**config.mk**
```make
export PLATFORM = asap7
export DESIGN_NAME = traffic_mode_scheduler
export DESIGN_NICKNAME = d
export VERILOG_FILES = /design/src/rtl/traffic_mode_scheduler.sv
export SDC_FILE = /design/constraint.sdc
export NUM_CORES = 1
export LEC_CHECK = 0
export BUFFER_PORTS_ARGS = -buffer_cell BUFx2_ASAP7_75t_R
export CORE_ASPECT_RATIO = 1.2
export CORE_UTILIZATION = 32
export CORNER = BC
export CTS_BUF_LIST = BUFx8_ASAP7_75t_R BUFx16f_ASAP7_75t_R
export DETAILED_ROUTE_END_ITERATION = 8
export PLACE_DENSITY = 0.6
export SKIP_LAST_GASP = 1
export SYNTH_ARGS = -nofsm -noshare
export SYNTH_HDL_FRONTEND = slang
export SYNTH_SLANG_ARGS = --single-unit
```
**constraint.sdc**
```tcl
# times in ps, capacitances in fF
create_clock -name clk -period 330 [get_ports clk]
set_input_delay 49.5 -clock clk [delete_from_list [all_inputs] [get_ports clk]]
set_output_delay 49.5 -clock clk [all_outputs]
set_load 2 [all_outputs]
```
**src/rtl/traffic_mode_scheduler.sv**
```systemverilog
// Traffic mode scheduler: averages car-count samples per window, classifies flow with
// hysteresis and commits a new traffic_sel only at a safe Signal_CU phase boundary.
module traffic_mode_scheduler #(
   parameter int         CNT_W       = 8,
   parameter int         WIN_LOG2    = 3,
   parameter int         LOW_TH      = 4,
   parameter int         HIGH_TH     = 12,
   parameter int         HYST        = 2,
   parameter int         HOLD_PHASES = 2,
   parameter logic [1:0] SAFE_STATE  = 2'b00
) (
   input  logic             clk,
   input  logic             reset,
   input  logic [CNT_W-1:0] i_car_cnt,
   input  logic             i_cnt_valid,
   output logic             o_cnt_ready,
   input  logic [1:0]       i_tr_state,
   input  logic             i_tr_valid,
   output logic [1:0]       o_traffic_sel,
   output logic             o_sel_update,
   output logic [CNT_W-1:0] o_avg,
   output logic             o_pending
);

   localparam int SUM_W  = CNT_W + WIN_LOG2;
   localparam int HOLD_W = (HOLD_PHASES < 1) ? 1 : $clog2(HOLD_PHASES + 1);

   localparam logic [1:0] ST_ACCUM = 2'd0;
   localparam logic [1:0] ST_EVAL  = 2'd1;
   localparam logic [1:0] ST_PEND  = 2'd2;

   localparam logic [1:0] MODE_NORMAL = 2'b00;
   localparam logic [1:0] MODE_LOW    = 2'b01;
   localparam logic [1:0] MODE_HIGH   = 2'b10;

   logic [1:0]          state_q, state_d;
   logic [SUM_W-1:0]    sum_q, sum_d;
   logic [WIN_LOG2-1:0] cnt_q, cnt_d;
   logic [HOLD_W-1:0]   hold_q, hold_d;
   logic [1:0]          cand_q, cand_d;
   logic [1:0]          sel_q, sel_d;
   logic                upd_q, upd_d;
   logic [CNT_W-1:0]    avg_q, avg_d;

   logic [CNT_W-1:0]    avg;
   int                  avgInt;
   logic [1:0]          cand;
   logic                accept;
   logic                commit;

   assign o_cnt_ready   = (state_q == ST_ACCUM) && reset;
   assign o_pending     = (state_q == ST_PEND);
   assign o_traffic_sel = sel_q;
   assign o_sel_update  = upd_q;
   assign o_avg         = avg_q;

   assign accept = i_cnt_valid && o_cnt_ready;
   assign commit = (state_q == ST_PEND) && i_tr_valid && (i_tr_state == SAFE_STATE);
   assign avg    = CNT_W'(sum_q >> WIN_LOG2);

   // Leaving LOW or HIGH needs the average to clear the threshold by HYST to avoid flapping.
   always_comb begin
      avgInt = int'(avg);
      cand   = sel_q;
      case (sel_q)
         MODE_LOW: begin
            if (avgInt > LOW_TH + HYST)
               cand = (avgInt >= HIGH_TH) ? MODE_HIGH : MODE_NORMAL;
         end
         MODE_HIGH: begin
            if (avgInt < HIGH_TH - HYST)
               cand = (avgInt <= LOW_TH) ? MODE_LOW : MODE_NORMAL;
         end
         default: begin
            if (avgInt <= LOW_TH)
               cand = MODE_LOW;
            else if (avgInt >= HIGH_TH)
               cand = MODE_HIGH;
            else
               cand = MODE_NORMAL;
         end
      endcase
   end

   always_comb begin
      state_d = state_q;
      sum_d   = sum_q;
      cnt_d   = cnt_q;
      cand_d  = cand_q;
      sel_d   = sel_q;
      upd_d   = 1'b0;
      avg_d   = avg_q;
      hold_d  = hold_q;

      if (i_tr_valid && (hold_q != '0))
         hold_d = hold_q - 1'b1;

      case (state_q)
         ST_ACCUM: begin
            if (accept) begin
               sum_d = sum_q + SUM_W'(i_car_cnt);
               cnt_d = cnt_q + 1'b1;
               if (cnt_q == '1)
                  state_d = ST_EVAL;
            end
         end
         ST_EVAL: begin
            avg_d = avg;
            if ((cand == sel_q) || (hold_q != '0)) begin
               sum_d   = '0;
               cnt_d   = '0;
               state_d = ST_ACCUM;
            end else begin
               cand_d  = cand;
               state_d = ST_PEND;
            end
         end
         ST_PEND: begin
            // The commit reload overrides any hold decrement in the same cycle.
            if (commit) begin
               sel_d   = cand_q;
               upd_d   = 1'b1;
               hold_d  = HOLD_W'(HOLD_PHASES);
               sum_d   = '0;
               cnt_d   = '0;
               state_d = ST_ACCUM;
            end
         end
         default: begin
            state_d = ST_ACCUM;
         end
      endcase
   end

   always_ff @(posedge clk) begin
      if (!reset) begin
         state_q <= ST_ACCUM;
         sum_q   <= '0;
         cnt_q   <= '0;
         hold_q  <= '0;
         cand_q  <= MODE_NORMAL;
         sel_q   <= MODE_NORMAL;
         upd_q   <= 1'b0;
         avg_q   <= '0;
      end else begin
         state_q <= state_d;
         sum_q   <= sum_d;
         cnt_q   <= cnt_d;
         hold_q  <= hold_d;
         cand_q  <= cand_d;
         sel_q   <= sel_d;
         upd_q   <= upd_d;
         avg_q   <= avg_d;
      end
   end

endmodule

```
# [Yosys cells after proc, flatten, opt, wreduce, memory -nomap -nowiden]
# Cells that the tools add are included.
[op_classes] n_reduce_logical=15 eq_ne=10 n_bitwise=1 n_addsub=3 magnitude_cmp=4 mux=23
[ops] op="$mux 11" count=3
[ops] op="$pmux 11 s3" count=1
[ops] op="$mux 2" count=11
[ops] op="$add 11x8->11" count=1
[ops] op="$mux 3" count=3
[ops] op="$pmux 3 s3" count=1
[ops] op="$ge 8x4->1 const B" count=1
[ops] op="$gt 8x3->1 const B" count=1
[ops] op="$le 8x3->1 const B" count=1
[ops] op="$lt 8x4->1 const B" count=1
[ops] op="$pmux 2 s3" count=1
[ops] op="$reduce_and 2->1" count=3
[ops] op="$logic_and 1x1->1" count=5
[ops] op="$eq 2x1->1 const B" count=2
[ops] op="$eq 2x2->1 const B" count=2
[ops] op="$logic_not 2->1" count=2
[ops] op="$ne 2x1->1 const B" count=2
[ops] op="$ne 2x2->1 const B" count=2
[ops] op="$pmux 2 s2" count=1
[ops] op="$reduce_and 4->1" count=1
[ops] op="$add 3x1->3 const B" count=1
[ops] op="$eq 3x3->1 const B" count=1
[ops] op="$reduce_and 3->1" count=1
[ops] op="$reduce_bool 3->1" count=1
[ops] op="6 further kinds" count=7
[totals] inputBits=14 output_inout_bits=13 register_bits=31 word_cells=64

# [Longest topological paths before layout]
# Gate-level depths: netlist of the first run.
[depth] ltp_word=8 ltp_mapped=10 ltp_nobuf=10

# [Worst setup path before layout of the first run]
# Ideal clock, no wire load.
[synth_path] path_kind="flip-flop to flip-flop" start="reg sum_q[0]" end="reg sum_q[10]" path_buffers=0 stages_incl_launch_ff=11 setup_slack_ps=92.6 required_ps=323.1 setup_time_ps=6.9 synth_period_minus_slack_ps=237.4 arrival_time_ps=230.4 path_cell_list="DFFHQNx1 INVx1 AND2x2 FAx1 MAJx2 MAJx2 OA21x2 AO21x1 OR3x1 AO32x1 OA21x2"
[synth_between] elab_chain_cells=3
[synth_lines] element="from (decl)" line_no="37" rtl="logic [SUM_W-1:0] sum_q, sum_d;"
[synth_lines] element="from (signal assigned)" line_no="147" rtl="sum_q <= sum_d;"
[synth_lines] element="$add 11x8->11" line_no="101" rtl="sum_d = sum_q + SUM_W'(i_car_cnt);"
[synth_lines] element="$mux 11" line_no="100" rtl="if (accept) begin"
[synth_lines] element="$pmux 11 s3" line_no="98" rtl="case (state_q)"
# Every way passes these cells. The select of a mux whose other input is x is not followed.
# A chain may end at the register's enable or synchronous reset.

# [Worst setup path after layout of the first run]
# Ends and elaborated chain as after synthesis.

==> run_results.csv, run 1 <==
group,metric,value,unit
timing,setup_viol,0,
logic_synthesis,ys_types,32,
timing,hold_slack,33.5,ps
job,maxCapViolCount,0,
worst_setup_path,worstPathCellList,"INVx1 > AND2x2 > FAx1 > MAJx2 > MAJx2 > OA21x2 > AO21x1 > OR3x1 > AO32x1 > OA21x2",
pwr,p_leak,22.0,nW
worst_setup_path,crit_type,"reg2reg",
detailed_routing,avgViaCountPerCell,6.15,
logic_synthesis,synthesis.area,28.6,sq um
pwr,power.total,0.000357,W
clock_tree,cts.sinks,31,
timing,max_freq,4050,MHz
worst_setup_path,worstPathMaxFanout,5,
die,chipWidth,10.6,um
placement,gp_congestion,0.519,
detailed_routing,vias,2105,
worst_setup_path,max_stage_delay,38,ps
detailed_routing,wl_per_cell,1.53,um
logic_synthesis,synth_top_area_share,0.316,
global_routing,grt_use_total,0.0505,
worst_setup_path,rrSetupSlack,83,ps
clock_tree,numCtsBuffers,5,
logic_synthesis,ys_dominant_reg_cell,"DFFHQNx1",
timing,worst_pin_slew,75.1,ps
worst_setup_path,rr_startpoint,"sum_q[0]",
logic_synthesis,yosysWarningCount,1,
logic_synthesis,netlist_instances,242,
layout,antenna_cells,0,
clock_tree,clock_latency,36,ps
placement,place_ws,69.3,ps
hold_path,worstHoldStart,"i_tr_valid",
placement,io_buffer_count,26,
clock_tree,cts_setup_buffers,0,
logic_synthesis,synth.avg_cell_area,0.118,sq um
hold_path,min_path_type,"in2reg",
detailed_routing,drc,0,
pwr,power_density,10800,mW/mm^2
clock_tree,ctsResizeCount,0,
logic_synthesis,synth-seq-area-share,0.316,
logic_synthesis,synthArstFlopShare,0,
timing,slew_headroom,0.765,
worst_setup_path,worst-endpoint-required,362,ps
logic_synthesis,synth_top_area_cell,"DFFHQNx1",
layout,area_growth,15.6,%
detailed_routing,ant_nets,0,
die,die-area,131,sq um
worst_setup_path,start_kind,"flop",
global_routing,grt_pass1_wl,868,um
layout,drive_gt1_frac,0.414,
timing,min_period,247,ps
logic_synthesis,synthTopCellsByArea,"DFFHQNx1 (32%), OA21x2 (8.9%), OA211x2 (6.5%)",
worst_setup_path,endpoint_kind,"flop",
layout,fin_nets,280,
worst_setup_path,cp_slowest_cell,"DFFHQNx1",
die,fp.coreArea,88.1,sq um
clock_tree,cts_htree_levels,2,
clock_tree,clockRootBuffer,"BUFx8",
hold_path,min_path_cells,3,
clock_tree,cts_tree,"done",
die,ios,27,
global_routing,grt.overflow.total,0,
worst_setup_path,regToRegEndpoint,"sum_q[10]",
die,die_h,12.4,um
outcome,status,"complete, no violations",
timing,layout_setup_ws,83.1,ps
detailed_routing,routed_wirelength,524,um
logic_synthesis,syn_nets,257,
timing,skew,1.81,ps
die,rows,38,
pwr,worst_ir_drop_vdd,2.30,mV
layout,postLayoutCoreUtil,0.376,
hold_path,min_to,"hold_q[0]",
timing,slew_violations,0,
worst_setup_path,cp.arrival,279,ps
global_routing,grt_start_max_net_pins,31,
timing,fin_crit_sh,0.748,
clock_tree,hold_buffers,0,
timing,hold_viol,0,
clock_tree,clock_path_buffers,2,
die,start_util,0.325,
detailed_routing,drtIter0Drc,33,
timing,rsz0062_at_grt,"no",
logic_synthesis,synth-seq-cells,31,
clock_tree,cts.clk_slew.worst_paths,12,ps
placement,dp_hpwl,396,um
timing,fin_setup_tns,0,ps
detailed_routing,drtPass1Iterations,4,
worst_setup_path,r2r_cells,10,
global_routing,grt_pass1_vias,1982,
## how the worst max path moves through the flow
stage	from	slack [ps]	depth (start not counted)	end
after floorplan	sum_q[0]	93	10	sum_q[10]
after global placement	i_car_cnt[0]	70	10	sum_q[10]
after detailed placement	i_car_cnt[0]	69	10	sum_q[10]
after CTS	sum_q[0]	84	10	sum_q[10]
after global routing	sum_q[0]	78	10	sum_q[10]
final	sum_q[0]	83	10	sum_q[10]
## cell type report
| class | instances | area (sq um) |
|---|---|---|
| multi-input cells | 165 | 17.1 |
| flip-flops and latches | 31 | 9.04 |
| clock buffers | 6 | 1.05 |
| fillers | 451 | 55.0 |
| repair buffers | 27 | 1.98 |
| clock inverters | 2 | 0.131 |
| inverters | 35 | 1.59 |
| well taps | 76 | 2.22 |
## registers in the layout, summed over array words and instances (netlist names)
| register | flops |
|---|---|
| sum_q | 11 |
| o_avg | 8 |
| cnt_q | 3 |
| cand_q | 2 |
| hold_q | 2 |
| o_traffic_sel | 2 |
| state_q | 2 |
| o_sel_update | 1 |
## power by group
part           switching (W)   total, W  internal (W)
clock              0.0000547   0.000139     0.0000844
sequential        0.00000569   0.000153      0.000147
combinational      0.0000316  0.0000652     0.0000336
## critical path: cells and delay by family (launching register included)
family,cells,cell delay (ps)
compound gates,4,84
fa+ha+maj,3,64
buf+inv,1,15
flops,1,38
simple gates,2,41
## placed cells by master, fill, tap and decap left out, drive strengths merged, types with 11 or more instances in the layout
| master | n |
|---|---|
| OR3 | 13 |
| AND2 | 11 |
| BUF | 33 |
| AO21 | 12 |
| NOR2 | 15 |
| OA211 | 16 |
| NAND2 | 12 |
| OA21 | 25 |
| AND3 | 19 |
| INV | 37 |
| DFFHQN | 31 |
## cells by family after synthesis
group,after synthesis,share of synthesized area
and+or+nand+nor,83,0.267
AOI/OAI and AO/OA,70,0.266
DFF,31,0.316
adders and majority gates,6,0.0301
buffers and inverters,46,0.0871
xor gates and xnor gates,6,0.0336
## Yosys cell counts, types with 2 or more instances
cell type	number
MAJx2	5
BUFx3	2
DFFHQNx1	31
XNOR2x2	6
OAI21x1	6
INVx2	2
AND4x1	2
OR3x1	13
NAND2x1	12
OA211x2	16
OA21x2	25
AND2x2	11
AO21x1	11
AND3x1	19
INVx1	32
NOR2x1	15
AO32x1	3
AOI21x1	4
AO22x1	2
BUFx2	8
OR2x2	6
## per-layer routing
layer  vias up  wire, um  track usage
M1         872         -            -
M2        1153       218        0.110
M3          60       260        0.103
M4          20        27       0.0158
M5           0        17       0.0166
M6           0         0            0
M7           -         0            0
## stage by stage
stage               cell area (sq um)  cells
floorplan                        28.6    242
global placement                 31.9    334
detailed placement               31.9    334
CTS                              33.1    342
global route                     33.1    342
finish                           33.1    342
No activity file was read; power rests on OpenSTA's default activity.
==> run 2: changes to the inputs <==
--- a/config.mk
+++ b/config.mk
@@ -11,7 +11,7 @@
 export CORNER = BC
 export CTS_BUF_LIST = BUFx8_ASAP7_75t_R BUFx16f_ASAP7_75t_R
 export DETAILED_ROUTE_END_ITERATION = 8
-export PLACE_DENSITY = 0.6
+export PLACE_DENSITY = 0.62
 export SKIP_LAST_GASP = 1
 export SYNTH_ARGS = -nofsm -noshare
 export SYNTH_HDL_FRONTEND = slang
==> constraint.sdc (replaced) <==
# times in ps, capacitances in fF
create_clock -name clk -period 218 [get_ports clk]
set_input_delay 32.7 -clock clk [delete_from_list [all_inputs] [get_ports clk]]
set_output_delay 32.7 -clock clk [all_outputs]
set_load 2 [all_outputs]
==> run 2 against run 1 <==
Against the previous run:
- the flow now finishes with violations (negative setup slack)
- global-route usage grew 0.34 points
- non-clock buffer count grew 37
- hold slack lost 16 ps
- first-iteration DRC count grew 42%
- maximum frequency grew 8.3%
- highest routed layer unchanged
- sequential power grew 49%
- routed wire length grew 6.5%
==> run_results.csv, run 2 (synthesis results as in run 1) <==
group,metric,value,unit
worst_setup_path,regToRegEndpoint,"sum_q[10]",
detailed_routing,drtIter0Drc,47,
detailed_routing,drtPass1Iterations,3,
timing,layout_setup_ws,-9.91,ps
worst_setup_path,rrSetupSlack,-10,ps
pwr,p_leak,26.6,nW
outcome,status,"finished with violations",
timing,max_freq,4390,MHz
clock_tree,cts_tree,"done",
pwr,worst_ir_drop_vdd,4.35,mV
detailed_routing,vias,2241,
die,start_util,0.325,
placement,dp_hpwl,439,um
hold_path,min_to,"hold_q[0]",
die,rows,38,
die,fp.coreArea,88.1,sq um
clock_tree,clock_path_buffers,2,
global_routing,grt_use_m3,0.115,
hold_path,min_path_type,"in2reg",
die,ios,27,
layout,area_growth,27.3,%
worst_setup_path,cp.arrival,259,ps
detailed_routing,avgViaCountPerCell,5.91,
placement,gp_congestion,0.538,
timing,rsz0062_at_grt,"yes",
die,chipWidth,10.6,um
global_routing,grt_use_m4,0.0127,
pwr,power_density,14800,mW/mm^2
timing,setup_viol,3,
detailed_routing,wl_per_cell,1.47,um
global_routing,grt_start_max_net_pins,30,
placement,place_ws,-14.7,ps
detailed_routing,drc,0,
layout,largest_reg_flops,11,
hold_path,worstHoldStart,"i_tr_valid",
global_routing,top_usage_layer,"M2",
clock_tree,ctsResizeCount,0,
hold_path,min_path_cells,3,
global_routing,grt.overflow.total,0,
global_routing,grt_pass1_wl,927,um
layout,drive_gt1_frac,0.485,
clock_tree,clockRootBuffer,"BUFx8",
clock_tree,numCtsBuffers,5,
timing,skew,1.55,ps
global_routing,grt_use_total,0.0539,
timing,worst_pin_slew,52.6,ps
die,die-area,131,sq um
job,maxCapViolCount,0,
layout,multi_input_area,17.2,sq um
detailed_routing,routed_wirelength,558,um
outcome,violations,"negative setup slack",
global_routing,grt_pass1_vias,2148,
layout,fin_nets,317,
worst_setup_path,start_kind,"flop",
worst_setup_path,endpoint_kind,"flop",
worst_setup_path,rr_startpoint,"sum_q[0]",
clock_tree,cts.clk_slew.worst_paths,11,ps
layout,final_cell_mix,"BUFx3 (35), INVx1 (33), DFFHQNx1 (31), BUFx2 (26), OA21x2 (25)",
timing,min_period,228,ps
timing,hold_viol,0,
layout,postLayoutCoreUtil,0.414,
worst_setup_path,crit_type,"reg2reg",
layout,fillers,462,
die,die_h,12.4,um
timing,fin_setup_tns,-22.0,ps
worst_setup_path,worstPathMaxFanout,5,
layout,final_common_cell,"BUFx3",
timing,slew_violations,0,
layout,antenna_cells,0,
detailed_routing,ant_nets,0,
clock_tree,cts.sinks,31,
timing,fin_crit_sh,1.05,
global_routing,grt_use_m2,0.117,
placement,io_buffer_count,26,
clock_tree,cts_htree_levels,2,
worst_setup_path,worst-endpoint-required,249,ps
clock_tree,clock_latency,35,ps
timing,slew_headroom,0.836,
layout,register_area,9.04,sq um
worst_setup_path,r2r_cells,10,
layout,regMostFlops,"sum_q",
-- run 2: cell count changes in the layout (fill, tap and decap cells not counted), sizes merged --
cell  before  now
BUF       33   69
INV       37   38
-- run 2: routing by layer --
metal	wire [um]	up-vias
M4	31	14
M6	0	0
M2	227	1204
M5	16	0
M7	0	-
M1	-	946
M3	281	77
-- run 2: layout make-up --
type,instances,area share
inverter,35,0.0440
clock inverter,3,0.00400
multi-input combinational,165,0.471
sequential,31,0.248
timing repair buffer,64,0.148
tap,76,0.0608
clock buffer,5,0.0240
-- run 2: metrics by stage --
| step | power, W | hold slack, ps | area [sq um] | cells |
|---|---|---|---|---|
| after floorplan | 0.000324 | 39.9 | 28.7 | 242 |
| after CTS | 0.000538 | 17.1 | 36.2 | 376 |
| final | 0.000537 | 17.5 | 36.4 | 379 |
| after detailed placement | 0.000356 | 48.3 | 35.0 | 366 |
| after global placement | 0.000355 | 48.2 | 35.0 | 366 |
| after global routing | 0.000552 | 17.5 | 36.4 | 379 |
-- run 2: how the worst max path moves through the flow --
stage	start	to
after floorplan	sum_q[0]	sum_q[10]
after global placement	sum_q[0]	sum_q[10]
after detailed placement	sum_q[0]	sum_q[10]
after CTS	sum_q[0]	sum_q[10]
after global routing	sum_q[0]	sum_q[10]
final	sum_q[0]	sum_q[10]
-- run 2: critical path, stage by stage (launching register included) --
cell,delay (ps)
DFFHQNx1,40
INVx2,9
AND2x4,14
FAx1,15
MAJx2,23
MAJx2,20
OA21x2,18
AO21x2,23
OR3x1,22
AO32x1,22
OA21x2,17
-- run 2: where the power goes --
group	switching [W]	total, W	internal [W]
clock	0.0000772	0.000184	0.000107
combinational	0.0000562	0.000125	0.0000686
sequential	0.00000547	0.000228	0.000223
-- run 2: timing repair --
action                     4_1_cts  5_1_grt
setup buffers                    2        3
pin swaps                        8        4
hold buffers                     0        0
setup endpoints to repair        4        5
